$ cat src/rtl/free_list_pkg.sv
// Free-list shared definitions.
// Holds the sizing constants for the physical-register free list, the
// permanent zero-register tags, and the packed bundles exchanged with the
// ROB and the map table.
package free_list_pkg;

  localparam int NUM_PR    = 64;
  localparam int PRW       = $clog2(NUM_PR);
  localparam int NUM_ARCH  = 32;
  localparam int NUM_FL    = NUM_PR - NUM_ARCH;
  localparam int FLW       = $clog2(NUM_FL);
  localparam int PTRW      = FLW + 1;
  localparam int NUM_ROB   = 32;
  localparam int ROBW      = $clog2(NUM_ROB);
  localparam int NUM_SUPER = 2;
  localparam int ARW       = 5;

  // Architectural zero register and its permanently mapped physical tag.
  localparam logic [ARW-1:0] ZERO_REG = 5'd31;
  localparam logic [PRW-1:0] ZERO_PR  = 6'd31;

  typedef logic [PRW-1:0]  pr_tag_t;
  // FIFO pointer: low FLW bits index the array, the top bit is the wrap flag.
  typedef logic [PTRW-1:0] fl_ptr_t;

  typedef struct packed {
    pr_tag_t [NUM_SUPER-1:0] T_idx;
  } FL_ROB_OUT_t;

  typedef struct packed {
    pr_tag_t [NUM_SUPER-1:0] Told_idx;
  } ROB_FL_OUT_t;

  typedef struct packed {
    pr_tag_t [NUM_SUPER-1:0] T_idx;
  } FL_MAP_TABLE_OUT_t;

endpackage

$ cat src/rtl/free_list.sv
// Physical-register free list, 2-wide.
// A circular FIFO of free physical tags. Dispatch pops up to two tags from
// the head (only for slots whose destination is not the zero register),
// retire pushes up to two returned tags at the tail, and a branch rollback
// restores the head from a checkpoint stored per ROB entry, which hands the
// wrong-path tags back without touching the tail.
//
// Ports:
//   clock            rising-edge clock
//   reset            asynchronous, active-low
//   en               global stall, 0 holds all state
//   dispatch_en      both dispatch slots accepted this cycle
//   dest_idx         architectural destination per dispatch slot
//   ROB_idx          ROB entry receiving each dispatch slot
//   retire_en        retire valid per slot (slot 1 only with slot 0)
//   Told_idx         tag released by each retiring slot
//   rollback_en      mispredict squash
//   ROB_rollback_idx ROB entry just after the mispredicted branch
//   FL_valid         at least two free tags (registered)
//   T_idx            tags offered to dispatch slot 0/1 (combinational)
//   free_count       current number of free tags (registered)
module free_list
  import free_list_pkg::*;
(
  input  logic                      clock,
  input  logic                      reset,
  input  logic                      en,
  input  logic                      dispatch_en,
  input  logic [1:0][ARW-1:0]       dest_idx,
  input  logic [1:0][ROBW-1:0]      ROB_idx,
  input  logic [1:0]                retire_en,
  input  logic [1:0][PRW-1:0]       Told_idx,
  input  logic                      rollback_en,
  input  logic [ROBW-1:0]           ROB_rollback_idx,
  output logic                      FL_valid,
  output logic [1:0][PRW-1:0]       T_idx,
  output logic [PTRW-1:0]           free_count
);

  pr_tag_t fl_r   [NUM_FL];
  fl_ptr_t ckpt_r [NUM_ROB];
  fl_ptr_t head_r;
  fl_ptr_t tail_r;
  logic    fl_valid_r;
  fl_ptr_t free_count_r;

  logic      a0_s;
  logic      a1_s;
  fl_ptr_t   head_a0_s;
  fl_ptr_t   alloc_ptr_s;
  logic      push0_s;
  logic      push1_s;
  fl_ptr_t   tail_p0_s;
  fl_ptr_t   tail_next_s;
  logic      disp_s;
  logic      rb_s;
  logic [ROBW-1:0] rb_ckpt_idx_s;
  fl_ptr_t   head_next_s;
  fl_ptr_t   count_next_s;
  logic [1:0][PRW-1:0] t_idx_s;

  // Allocation needs, offered tags, push slots and next pointer values.
  always_comb begin
    a0_s          = (dest_idx[0] != ZERO_REG);
    a1_s          = (dest_idx[1] != ZERO_REG);
    head_a0_s     = head_r + fl_ptr_t'(a0_s);
    alloc_ptr_s   = head_a0_s + fl_ptr_t'(a1_s);
    t_idx_s[0]    = ZERO_PR;
    t_idx_s[1]    = ZERO_PR;
    if (a0_s) begin
      t_idx_s[0] = fl_r[head_r[FLW-1:0]];
    end else begin
      t_idx_s[0] = ZERO_PR;
    end
    // Slot 1 takes the entry after slot 0 only if slot 0 consumed one.
    if (a1_s) begin
      t_idx_s[1] = fl_r[head_a0_s[FLW-1:0]];
    end else begin
      t_idx_s[1] = ZERO_PR;
    end
    // The zero tag is never recycled, even if the ROB hands it back.
    push0_s       = en & retire_en[0] & (Told_idx[0] != ZERO_PR);
    push1_s       = en & retire_en[1] & (Told_idx[1] != ZERO_PR);
    tail_p0_s     = tail_r + fl_ptr_t'(push0_s);
    tail_next_s   = tail_p0_s + fl_ptr_t'(push1_s);
    disp_s        = en & dispatch_en & ~rollback_en;
    rb_s          = en & rollback_en;
    // The checkpoint lives in the branch's own entry, one before the index.
    rb_ckpt_idx_s = ROB_rollback_idx - ROBW'(1'b1);
    if (rb_s) begin
      head_next_s = ckpt_r[rb_ckpt_idx_s];
    end else if (disp_s) begin
      head_next_s = alloc_ptr_s;
    end else begin
      head_next_s = head_r;
    end
    count_next_s  = tail_next_s - head_next_s;
  end

  // FIFO storage, pointers, checkpoints and registered status.
  always_ff @(posedge clock or negedge reset) begin
    if (!reset) begin
      for (int i = 0; i < NUM_FL; i++) begin
        fl_r[i] <= pr_tag_t'(NUM_ARCH + i);
      end
      for (int j = 0; j < NUM_ROB; j++) begin
        ckpt_r[j] <= {PTRW{1'b0}};
      end
      head_r       <= {PTRW{1'b0}};
      tail_r       <= fl_ptr_t'(NUM_FL);
      fl_valid_r   <= 1'b1;
      free_count_r <= fl_ptr_t'(NUM_FL);
    end else if (en) begin
      head_r <= head_next_s;
      tail_r <= tail_next_s;
      if (push0_s) begin
        fl_r[tail_r[FLW-1:0]] <= Told_idx[0];
      end
      if (push1_s) begin
        fl_r[tail_p0_s[FLW-1:0]] <= Told_idx[1];
      end
      // Each entry remembers the head just past its own allocation.
      if (disp_s) begin
        ckpt_r[ROB_idx[0]] <= head_a0_s;
        ckpt_r[ROB_idx[1]] <= alloc_ptr_s;
      end
      fl_valid_r   <= (count_next_s >= fl_ptr_t'(2));
      free_count_r <= count_next_s;
    end
  end

  assign FL_valid   = fl_valid_r;
  assign free_count = free_count_r;
  assign T_idx      = t_idx_s;

endmodule

$ cat config.mk
export PLATFORM = ihp-sg13g2
export DESIGN_NAME = free_list
export DESIGN_NICKNAME = d
export VERILOG_FILES = /design/src/rtl/free_list_pkg.sv /design/src/rtl/free_list.sv
export SDC_FILE = /design/constraint.sdc
export NUM_CORES = 1
export LEC_CHECK = 0
export ABC_AREA = 1
export BUFFER_PORTS_ARGS = -buffer_cell sg13g2_buf_4
export CAP_MARGIN = 20
export CORE_MARGIN = 18
export CORE_UTILIZATION = 40
export CTS_BUF_LIST = sg13g2_buf_4 sg13g2_buf_8
export CTS_CLUSTER_SIZE = 7
export DETAILED_ROUTE_END_ITERATION = 8
export GPL_TIMING_DRIVEN = 0
export PLACE_DENSITY = 0.64
export SETUP_SLACK_MARGIN = 0.02
export SLEW_MARGIN = 20
export SYNTH_ARGS = -nofsm -noshare
export SYNTH_HDL_FRONTEND = slang
export SYNTH_SLANG_ARGS = --single-unit
export TNS_END_PERCENT = 1
$ cat constraint.sdc
create_clock -name clock -period 6.3 [get_ports clock]
set_clock_uncertainty 0.2 [all_clocks]
set_input_delay 0.63 -clock clock [delete_from_list [all_inputs] [get_ports clock]]
set_output_delay 0.63 -clock clock [all_outputs]
set_load 0.01 [all_outputs]
## Word level (Yosys, flattened, before mapping)

Index checks and enable logic that the tools add are counted.

- Bits in registers: 403
- Bits in latches: 0
- RAM bits: 0
- ROM bits: 0
- Bits of input ports: 44
- Output and inout port bits: 19
- Logic and storage cells: 138
- Memories: 0

- Add/sub/neg operators: 6
- Multipliers: 0
- Divide/modulo/power cells: 0
- Magnitude comparators: 12
- Equality and inequality tests: 4
- Shift operators: 0
- Muxes and demuxes: 28
- Bitwise gates (word level): 15
- Reductions and logical operators: 5

Operator list:

| kind | number |
|---|---|
| $bwmux W192 | 4 |
| $mux W192 | 3 |
| $demux W6 S5 | 4 |
| $bmux W6 S5 | 3 |
| $mux W6 | 14 |
| $ge A6 B6 Y1 const B | 7 |
| $not A5 Y6 | 7 |
| $add A6 B1 Y6 | 4 |
| $lt A6 B1 Y1 const B | 4 |
| $ne A6 B5 Y1 const B | 2 |
| $ne A5 B5 Y1 const B | 2 |
| $and A1 B1 Y1 | 7 |
| $ge A6 B2 Y1 const B | 1 |
| $sub A6 B6 Y6 | 1 |
| $sub A5 B1 Y5 const B | 1 |
| $logic_and A1 B1 Y1 | 4 |
| $reduce_and A2 Y1 | 1 |
| $not A1 Y1 | 1 |

## Longest topological paths before layout

Gate-level depths: netlist (run 1).

- Word-level depth: 10
- Gate-level depth with buffers: 25
- Depth with buffers taken out: 22

## Worst setup path after synthesis (run 1)

OpenSTA, ideal clock, no wires.

- Path kind: input to output
- Start point: input port dest_idx[4] (netlist bit)
- End point: output port T_idx[11] (netlist bit)
- Arrival: 1970 ps
- Data required time: 5470 ps
- Setup slack: 3500 ps
- Cell stages on the path: 17
- Path buffers: 5
- Path through: nand2_1 > inv_1 > nand3_1 > buf_4 > nand3_1 > nand2_1 > nand2_1 > buf_4 > inv_2 > buf_8 > buf_1 > buf_1 > a21oi_1 > o21ai_1 > a21oi_1 > o21ai_1 > and3_1

RTL lines:

| element | RTL line | RTL |
|---|---|---|
| from (decl) | free_list.sv:29 | `input logic [1:0][ARW-1:0] dest_idx,` |
| to (decl) | free_list.sv:36 | `output logic [1:0][PRW-1:0] T_idx,` |

==> flow_summary.ini, run 1 <==
[status]
outcome = complete, but fails checks
violations = fanout limit

[synth]
ys_warn_count = 1
synth_area_leaders = dfrbpq_1 43%, o21ai_1 11%, nand2_1 9.6%
mappedNetlistArea_sq_um = 46300
yosysTopAreaCell = dfrbpq_1
ys_seq_area_share_pct = 42.6
syn_inst = 3589
netlist.area_leader.share_pct = 42.6
synth.distinct_cells = 32
synthTopCellsByCount = 610 x nand2_1, 551 x o21ai_1, 418 x nor2_1, 403 x dfrbpq_1, 308 x inv_1
synth.ff_latch_count = 403
synth_nets = 3633
synth.most_common_cell = nand2_1
synth_ff_type = dfrbpq_1
syn-mean-instance-area_sq_um = 12.9

[critical_path]
cpPeakStageDelay_ns = 0.46
crit_path_end_kind = output pin
cp.arrival_ns = 3.66
crit_chain = buf_4, buf_1, nand4_1, xnor2_1, buf_2, buf_1, buf_1, buf_1, buf_1, buf_1, o21ai_1, and3_1, buf_4
crit_type = reg -> out
cp_max_fo = 8
crit_path_start_kind = flop
reg2reg_depth = 17
slowest_stage = buf_1
cpMostUsedCell = buf_1
cp.required_ns = 5.47

[cts]
ctsResizeCount = 0
clock_latency_ns = 0.38
h-tree-depth = 4
clockRootBuffer = buf_8
cts_buffers = 75
cts-hold-fix-buffers = 0
cts_setup_buffers = 0
clkSlewWorstSetupHoldPaths_ns = 0.03
cts.sinks = 403
clockBufferDepth = 3
tritoncts = built

[route]
drc_errors = 0
wire_per_inst_microns = 44.6
dr.pass1.iters = 5
drt_wl_total_mm = 179
dr.first_iter.drc_count = 3678
vias = 30600
metal2Wirelength_mm = 66.6
dr_wl_metal4_mm = 30.4
wl_metal3_mm = 76.5
antenna_left = 0
vias_per_cell = 7.64

[global_route]
grt_pass1_vias = 27900
globalRoutemetal3Util_pct = 25.2
grt_use_total_pct = 15.9
grt_pass1_wl_mm = 242
use_metal4_pct = 4.83
busiest_layer = Metal2
use_metal2_pct = 33.8
grt_max_degree = 17
grt-ovfl-total = 0
antenna_found_initial = 0

[timing]
drv_slew = 0
fmax_ghz = 0.223
period_share_pct = 71.3
worst_slew_pin_slew_ns = 0.660
rsz0062_at_grt = false
drv_fanout = 1
relSlewSlack_pct = 73.7
finalHoldViolations = 0
setup_violations = 0
fin_tns_setup_ns = 0
fin_crit_ns = 4.49

[place]
gp_congestion = 0.709
portBuffers = 40
dp.cells = 3918
dpl.hpwl_mm = 139

[finish]
drive_gt1_share_pct = 5.62
layout.nets = 4039
syn2layout_area_growth_pct = 9.93
stdcell_count = 4001
num_antenna_cells = 0

[run]
max-cap-violations = 0

[floorplanning]
core_sq_um = 114000
die_w_microns = 376
die_h_microns = 376
rows = 89
die-area_sq_um = 142000
start_util_pct = 40.5
io_pins = 63
num_tap_cells = 0

[hold_path]
hold_class = reg -> reg
holdPathStages = 2

[pwr]
p_per_area_nw_per_um2 = 183
p_leak_nw = 4130
vdd_drop_max_v = 0.00528
-- final cells by class --
type | count | area, sq um
Buffer | 324 | 2620
Clock buffer | 81 | 1910
Inverter | 322 | 1800
Multi-Input combinational cell | 2540 | 22200
Sequential cell | 403 | 19700
Timing Repair Buffer | 329 | 2680
Fill cell | 7246 | 63400
Clock inverter | 2 | 12.7
-- final timing paths --
kind / startpoint / endpoint / slack [ns]
worst min-delay path: ckpt_r[133] / ckpt_r[133] / 0.09
max in group asynchronous: reset / fl_r[4] / 4.29
worst min register to register: ckpt_r[133] / ckpt_r[133] / 0.09
worst max register to register: head_r[0] / ckpt_r[163] / 2.44
min in group asynchronous: reset / ckpt_r[24] / 0.67
worst max-delay path: head_r[0] / T_idx[11] / 1.81
-- registers in the layout, indices dropped and copies added (netlist names) --
register,count
ckpt_r,192
head_r,6
FL_valid,1
tail_r,6
free_count,6
fl_r,192
-- where the power goes --
group	internal [mW]	switching, mW
clock	0.946	0.748
combinational	0.836	2.02
sequential	4.40	0.346
-- logic make-up after synthesis --
logic type / count (synthesis) / synth area share [%]
and+or+nand+nor: 1364 / 23.0
AOI/OAI and AO/OA: 1150 / 24.0
buffers and inverters: 646 / 9.54
DFF: 403 / 42.6
xor gates and xnor gates: 20 / 0.627
muxes: 6 / 0.235
-- placed cells by master, fill, tap and decap left out, types with 5 or more instances in the layout --
cell	Yosys	routed
nand2_1	610	610
buf_1	266	555
o21ai_1	551	551
nor2_1	418	418
dfrbpq_1	403	403
inv_1	308	309
a22oi_1	303	303
a21oi_1	270	270
nand3_1	175	175
buf_8	5	86
nor3_1	69	69
buf_4	16	56
buf_2	37	37
nor2b_1	22	22
xnor2_1	19	19
a221oi_1	17	17
nand2_2	16	16
nand2b_1	13	13
nand3b_1	11	11
inv_2	8	9
a21o_1	8	8
nand4_1	7	7
and2_1	7	7
inv_4	6	6
mux2_1	6	6
nor2_2	5	5
-- through the flow --
stage	util, %	power, mW	setup WS (ns)	cell area (sq um)	hold WS (ns)
after floorplan	-	6.11	3.50	46300	0.0658
after global placement	41.0	7.30	2.25	46900	0.0781
after detailed placement	42.9	7.47	1.96	49000	0.0819
after CTS	44.5	9.13	1.76	50900	0.0914
after global routing	44.5	9.56	1.59	50900	0.100
final	44.5	9.30	1.81	50900	0.0881
-- layer usage --
layer / part of all wire [%] / vias to the layer above
Metal5: 2.9 / -
Metal4: 17 / 433
Metal3: 43 / 2757
Metal2: 37 / 14100
Metal1: - / 13300
-- critical path: cells and delay by family (launching register included) --
| kind | cells | cell delay [ns] |
|---|---|---|
| buffers and inverters | 9 | 2.36 |
| AND/OR/NAND/NOR | 2 | 0.46 |
| flip-flops | 1 | 0.22 |
| XOR/XNOR | 1 | 0.12 |
| AO/OA/AOI/OAI | 1 | 0.10 |
Note: power is estimated with default switching activity, not from simulation.
==> inputs of run 2 (changes only) <==
ABC_AREA = 0   (was 1)
clock period = 4.26 ns   (was 6.3 ns; I/O delays follow)
==> run 2 against run 1 <==
The run still ends with fanout limit unresolved; sequential share of layout area down 2.0 points; non-clock buffer count up 128; critical path depth rose by 2; combinational power rose by 67%; cell area rose by 5.5%; setup slack got worse by 1.7 ns; count of clock-buffer cells in the layout unchanged; first-iteration DRC count shrank 12%; area after synthesis is 5.6% higher.
==> flow_summary.ini, run 2 <==
[status]
outcome = complete, but fails checks
violations = fanout limit

[hold_path]
holdPathStages = 2
hold_class = reg -> reg

[cts]
clockRootBuffer = buf_8
cts-hold-fix-buffers = 0
cts_buffers = 75
cts.sinks = 403
clockBufferDepth = 3
h-tree-depth = 4
clock_latency_ns = 0.38
tritoncts = built
clkSlewWorstSetupHoldPaths_ns = 0.03

[synth]
synth.ff_latch_count = 403
synth_nets = 3330
syn-mean-instance-area_sq_um = 14.9
ys_warn_count = 1
synthTopCellsByCount = 494 x nand2_1, 442 x o21ai_1, 403 x dfrbpq_1, 330 x buf_1, 326 x nor2_1
synth_ff_type = dfrbpq_1
netlist.area_leader.share_pct = 40.4
synth_area_leaders = dfrbpq_1 40%, mux4_1 9.4%, o21ai_1 8.2%
mappedNetlistArea_sq_um = 48900
yosysTopAreaCell = dfrbpq_1
synth.distinct_cells = 38
ys_seq_area_share_pct = 40.4
synth.most_common_cell = nand2_1
syn_inst = 3286

[floorplanning]
die_h_microns = 386
core_sq_um = 121000
num_tap_cells = 0
rows = 92
io_pins = 63
die_w_microns = 386
start_util_pct = 40.3
die-area_sq_um = 149000

[finish]
multi_input_area_sq_um = 25300
top_regs = ckpt_r: 192 flops, fl_r: 192 flops
final_common_cell = buf_1
drive_gt1_share_pct = 6.22
stdcell_count = 3729
syn2layout_area_growth_pct = 9.83
seq_area_sq_um = 19700
fill_cells = 7461
design_area_sq_um = 53700
final_cell_mix = 649 x buf_1, 494 x nand2_1, 442 x o21ai_1
num_antenna_cells = 0
layout.nets = 3767

[timing]
rsz0062_at_grt = true
fin_crit_ns = 4.12
finalHoldViolations = 0
drv_slew = 0
fin_hold_ws_ns = 0.0792
relSlewSlack_pct = 77.9
setup_violations = 0
fin_tns_setup_ns = 0
period_share_pct = 96.7
fmax_ghz = 0.243
worst_slew_pin_slew_ns = 0.553
drv_fanout = 1

[route]
dr.pass1.iters = 5
drc_errors = 0
dr.first_iter.drc_count = 3241
vias_per_cell = 7.70
vias = 28700
wire_per_inst_microns = 45.4
drt_wl_total_mm = 169
antenna_left = 0

[place]
post_dp_cell_area_sq_um = 51800
dp.cells = 3646
portBuffers = 33
gp_congestion = 0.575
dpl.hpwl_mm = 135

[global_route]
grt-ovfl-total = 0
grt_use_total_pct = 14.4
antenna_found_initial = 1
grt_pass1_wl_mm = 231
grt_pass1_vias = 26900
grt_max_degree = 17

[critical_path]
reg2reg_depth = 15
cp.arrival_ns = 3.49
crit_type = reg -> out
crit_path_end_kind = output pin
cp.required_ns = 3.63
crit_path_start_kind = flop
cp_max_fo = 8

[run]
max-cap-violations = 0

[pwr]
p_per_area_nw_per_um2 = 267
p_leak_nw = 4460
vdd_drop_max_v = 0.0120
## run 2: changes by cell type after synthesis, sizes merged, moves of 37 or more
cell	before	now
mux4	0	121
a22oi	303	230
inv	322	74
nor2	423	331
and2	7	44
o21ai	551	442
buf	324	421
nand2b	14	96
nand3	175	59
nand2	626	496
mux2	6	56
## run 2: repair_timing
action / 4_1_cts / 5_1_grt
resized for setup: 8 / 3
setup buffers: 0 / 0
setup endpoints to repair: 6 / 3
pin swaps: 0 / 0
## run 2: critical path, stage by stage, from the launching register on
cell and delay [ns]:
dfrbpq_1 0.18, buf_2 0.10, buf_1 0.23, buf_4 0.26
xnor2_1 0.14, buf_2 0.18, buf_4 0.22, buf_2 0.16
buf_4 0.20, buf_2 0.19, buf_2 0.26, mux4_1 0.22
mux4_1 0.28, o21ai_1 0.14, nand2_1 0.19, buf_4 0.14
## run 2: area by class of cell
type / count / share of cell area, %
buffer: 421 / 6.41
inverter: 74 / 0.760
timing repair buffer: 360 / 5.37
multi-input combinational: 2388 / 47.1
clock buffer: 81 / 3.56
sequential: 403 / 36.8
clock inverter: 2 / 0.0236
## run 2: metal layers
metal	part of all wire [%]	routed length (microns)	vias up	GRT usage [%]
Metal1	-	-	12800	-
Metal2	40	68400	13600	31.9
Metal3	44	74900	2133	23.3
Metal4	14	23800	168	3.26
Metal5	1.4	2300	-	0.270
## run 2: kinds of logic after synthesis
group                  share of synthesized area [%]
AO/OA/AOI/OAI                                   19.9
XOR/XNOR                                        1.04
buffers and inverters                           7.87
flip-flops                                      40.4
multiplexers                                    11.5
AND/OR/NAND/NOR                                 19.3
## run 2: final timing paths
check,from,to,slack [ns]
setup / recovery,head_r[0],T_idx[10],0.14
hold / removal,ckpt_r[156],ckpt_r[156],0.08
setup reg to reg,head_r[0],ckpt_r[2],1.07
hold reg to reg,ckpt_r[156],ckpt_r[156],0.08
max in group asynchronous,reset,fl_r[81],2.42
min in group asynchronous,reset,free_count[0],0.61
## run 2: metrics by stage
step | total power, mW | setup slack [ns] | util, %
after floorplan | 9.75 | 1.53 | -
after global placement | 11.4 | 0.424 | 40.7
after detailed placement | 11.7 | -0.387 | 42.6
after CTS | 14.2 | 0.0911 | 44.2
after global routing | 14.8 | 0.00632 | 44.3
final | 14.3 | 0.141 | 44.3
## run 2: where the power goes
part           total (mW)  internal, mW  switching (mW)
Sequential           7.07          6.52           0.545
Combinational        4.77          1.95            2.82
Clock                2.51          1.40            1.10
==> inputs of run 3 (changes only) <==
BUFFER_PORTS_ARGS = unset   (was -buffer_cell sg13g2_buf_4)
CAP_MARGIN = 40   (was 20)
DONT_BUFFER_PORTS = 1   (was unset)
PLACE_DENSITY = 0.63   (was 0.64)
clock period = 3.9 ns   (was 4.26 ns; I/O delays follow)
==> run 3 against run 2 <==
The flow finishes with violations (hold timing, fanout limit); sequential power up 9.5%; count of clock-buffer cells in the layout is 1 higher; register-to-register slack got worse by 0.27 ns; cell count is 2.7% lower; non-clock buffer count down 101; critical endpoint unchanged; sequential cell count unchanged; worst hold slack lost 0.14 ns; via count fell by 1.8%; highest routed layer unchanged.
==> flow_summary.ini, run 3 (synthesized netlist as in run 2, its figures left out) <==
[finish]
fill_cells = 7544
layout.nets = 3666
num_antenna_cells = 0
drive_gt1_share_pct = 5.71
final_cell_mix = 570 x buf_1, 494 x nand2_1, 442 x o21ai_1
stdcell_count = 3627
design_area_sq_um = 52800
top_regs = ckpt_r: 192 flops, fl_r: 192 flops
syn2layout_area_growth_pct = 8.08
final_common_cell = buf_1

[timing]
drv_fanout = 3
rsz0062_at_grt = false
relSlewSlack_pct = 40.1
finalHoldViolations = 62
drv_slew = 0
fmax_ghz = 0.266
period_share_pct = 96.6
worst_slew_pin_slew_ns = 1.50
setup_violations = 0
fin_tns_setup_ns = 0
fin_hold_ws_ns = -0.0650
fin_crit_ns = 3.77

[critical_path]
cpPeakStageDelay_ns = 0.28
cpMostUsedCell = buf_2
crit_path_start_kind = flop
cp_max_fo = 8
crit_type = reg -> out
reg2reg_depth = 15
cp.required_ns = 3.31
r2r_end = ckpt_r[0]
cp_num_buf_inv = 9
cp.arrival_ns = 3.18
crit_path_end_kind = output pin
rr_startpoint = head_r[0]
critical-path-top-delay-family = buffers and inverters
reg2reg_setup_slack_ns = 0.80
slowest_stage = mux4_1
crit_chain = buf_2, buf_1, buf_8, xnor2_1, buf_2, buf_4, buf_2, buf_4, buf_2, buf_4, mux4_1, mux4_1, o21ai_1, nand2_1

[route]
antenna_left = 0
dr_wl_metal4_mm = 22.0
vias_per_cell = 7.78
metal2Wirelength_mm = 69.3
dr.pass1.iters = 5
drc_errors = 0
wl_metal3_mm = 74.6
wire_per_inst_microns = 46.1
vias = 28200
drt_wl_total_mm = 167
dr.first_iter.drc_count = 3091

[run]
max-cap-violations = 0

[floorplanning]
core_sq_um = 121000
die_h_microns = 386
start_util_pct = 40.3
die-area_sq_um = 149000
rows = 92
num_tap_cells = 0
io_pins = 63
die_w_microns = 386

[pwr]
p_per_area_nw_per_um2 = 294
p_total_mw = 15.5
vdd_drop_max_v = 0.00471
p_leak_nw = 4500

[cts]
cts_buffers = 75
cts.sinks = 403
clockBufferDepth = 3
clockRootBuffer = buf_8
clkSlewWorstSetupHoldPaths_ns = 0.03
h-tree-depth = 4
clock_latency_ns = 0.38
tritoncts = built

[global_route]
grt_use_total_pct = 14.2
grt_pass1_wl_mm = 229
antenna_found_initial = 0
grt-ovfl-total = 0
grt_max_degree = 404
grt_pass1_vias = 26200

[place]
dp.cells = 3540
portBuffers = 0
post_dp_cell_area_sq_um = 50700
gp_congestion = 0.563
dpl.hpwl_mm = 130

[hold_path]
hold_class = in -> async

[status]
violations = hold timing, fanout limit
outcome = complete, but fails checks
run 3: changes by cell type in the layout (fill, tap and decap cells not counted), moves of 3 or more:
cell,previous run,this run
buf_1,649,570
dlygate4sd3_1,0,3
buf_4,55,22
buf_8,84,87
buf_2,72,77
run 3: area by class of cell:
type	instances	area (sq um)	share of cell area, %
flip-flops and latches	403	19700	37.4
repair buffers	259	2020	3.82
plain buffers	421	3440	6.51
multi-input cells	2388	25300	47.9
clock buffers	82	1930	3.66
inverters	74	408	0.772
run 3: how the worst max path moves through the flow:
| stage | start | to | slack [ns] | cells past startpoint |
|---|---|---|---|---|
| 2_1_floorplan | dest_idx[1] | T_idx[10] | 1.25 | 13 |
| 3_3_place_gp | dest_idx[1] | T_idx[10] | 0.49 | 12 |
| 3_5_place_dp | head_r[0] | T_idx[10] | -0.51 | 14 |
| 4_1_cts | head_r[0] | T_idx[10] | 0.002 | 14 |
| 5_1_grt | head_r[0] | T_idx[7] | 0.04 | 17 |
| 6_report | head_r[0] | T_idx[10] | 0.13 | 14 |
run 3: timing repair:
action / in CTS / in global routing
hold endpoints to repair: 0 / 8
resized for setup: 12 / 7
hold buffers: 0 / 4
setup buffers: 0 / 0
endpoints found under the setup margin: 6 / 3
run 3: metrics by stage:
step | utilization [%] | worst slack, ns
after floorplan | - | 1.25
after global placement | 40.3 | 0.494
after detailed placement | 41.8 | -0.514
after CTS | 43.4 | 0.00239
after global routing | 43.6 | 0.0407
final | 43.6 | 0.134
run 3: layer usage:
metal	global-route usage (%)	vias up	share of wire (%)
Metal5	0.187	-	0.83
Metal1	-	12600	-
Metal2	31.9	13500	41
Metal4	2.92	136	13
Metal3	22.9	1983	45
run 3: where the power goes:
part | internal (mW) | switching (mW)
sequential | 7.13 | 0.608
combinational | 1.99 | 3.04
clock | 1.55 | 1.24
total | 10.7 | 4.88
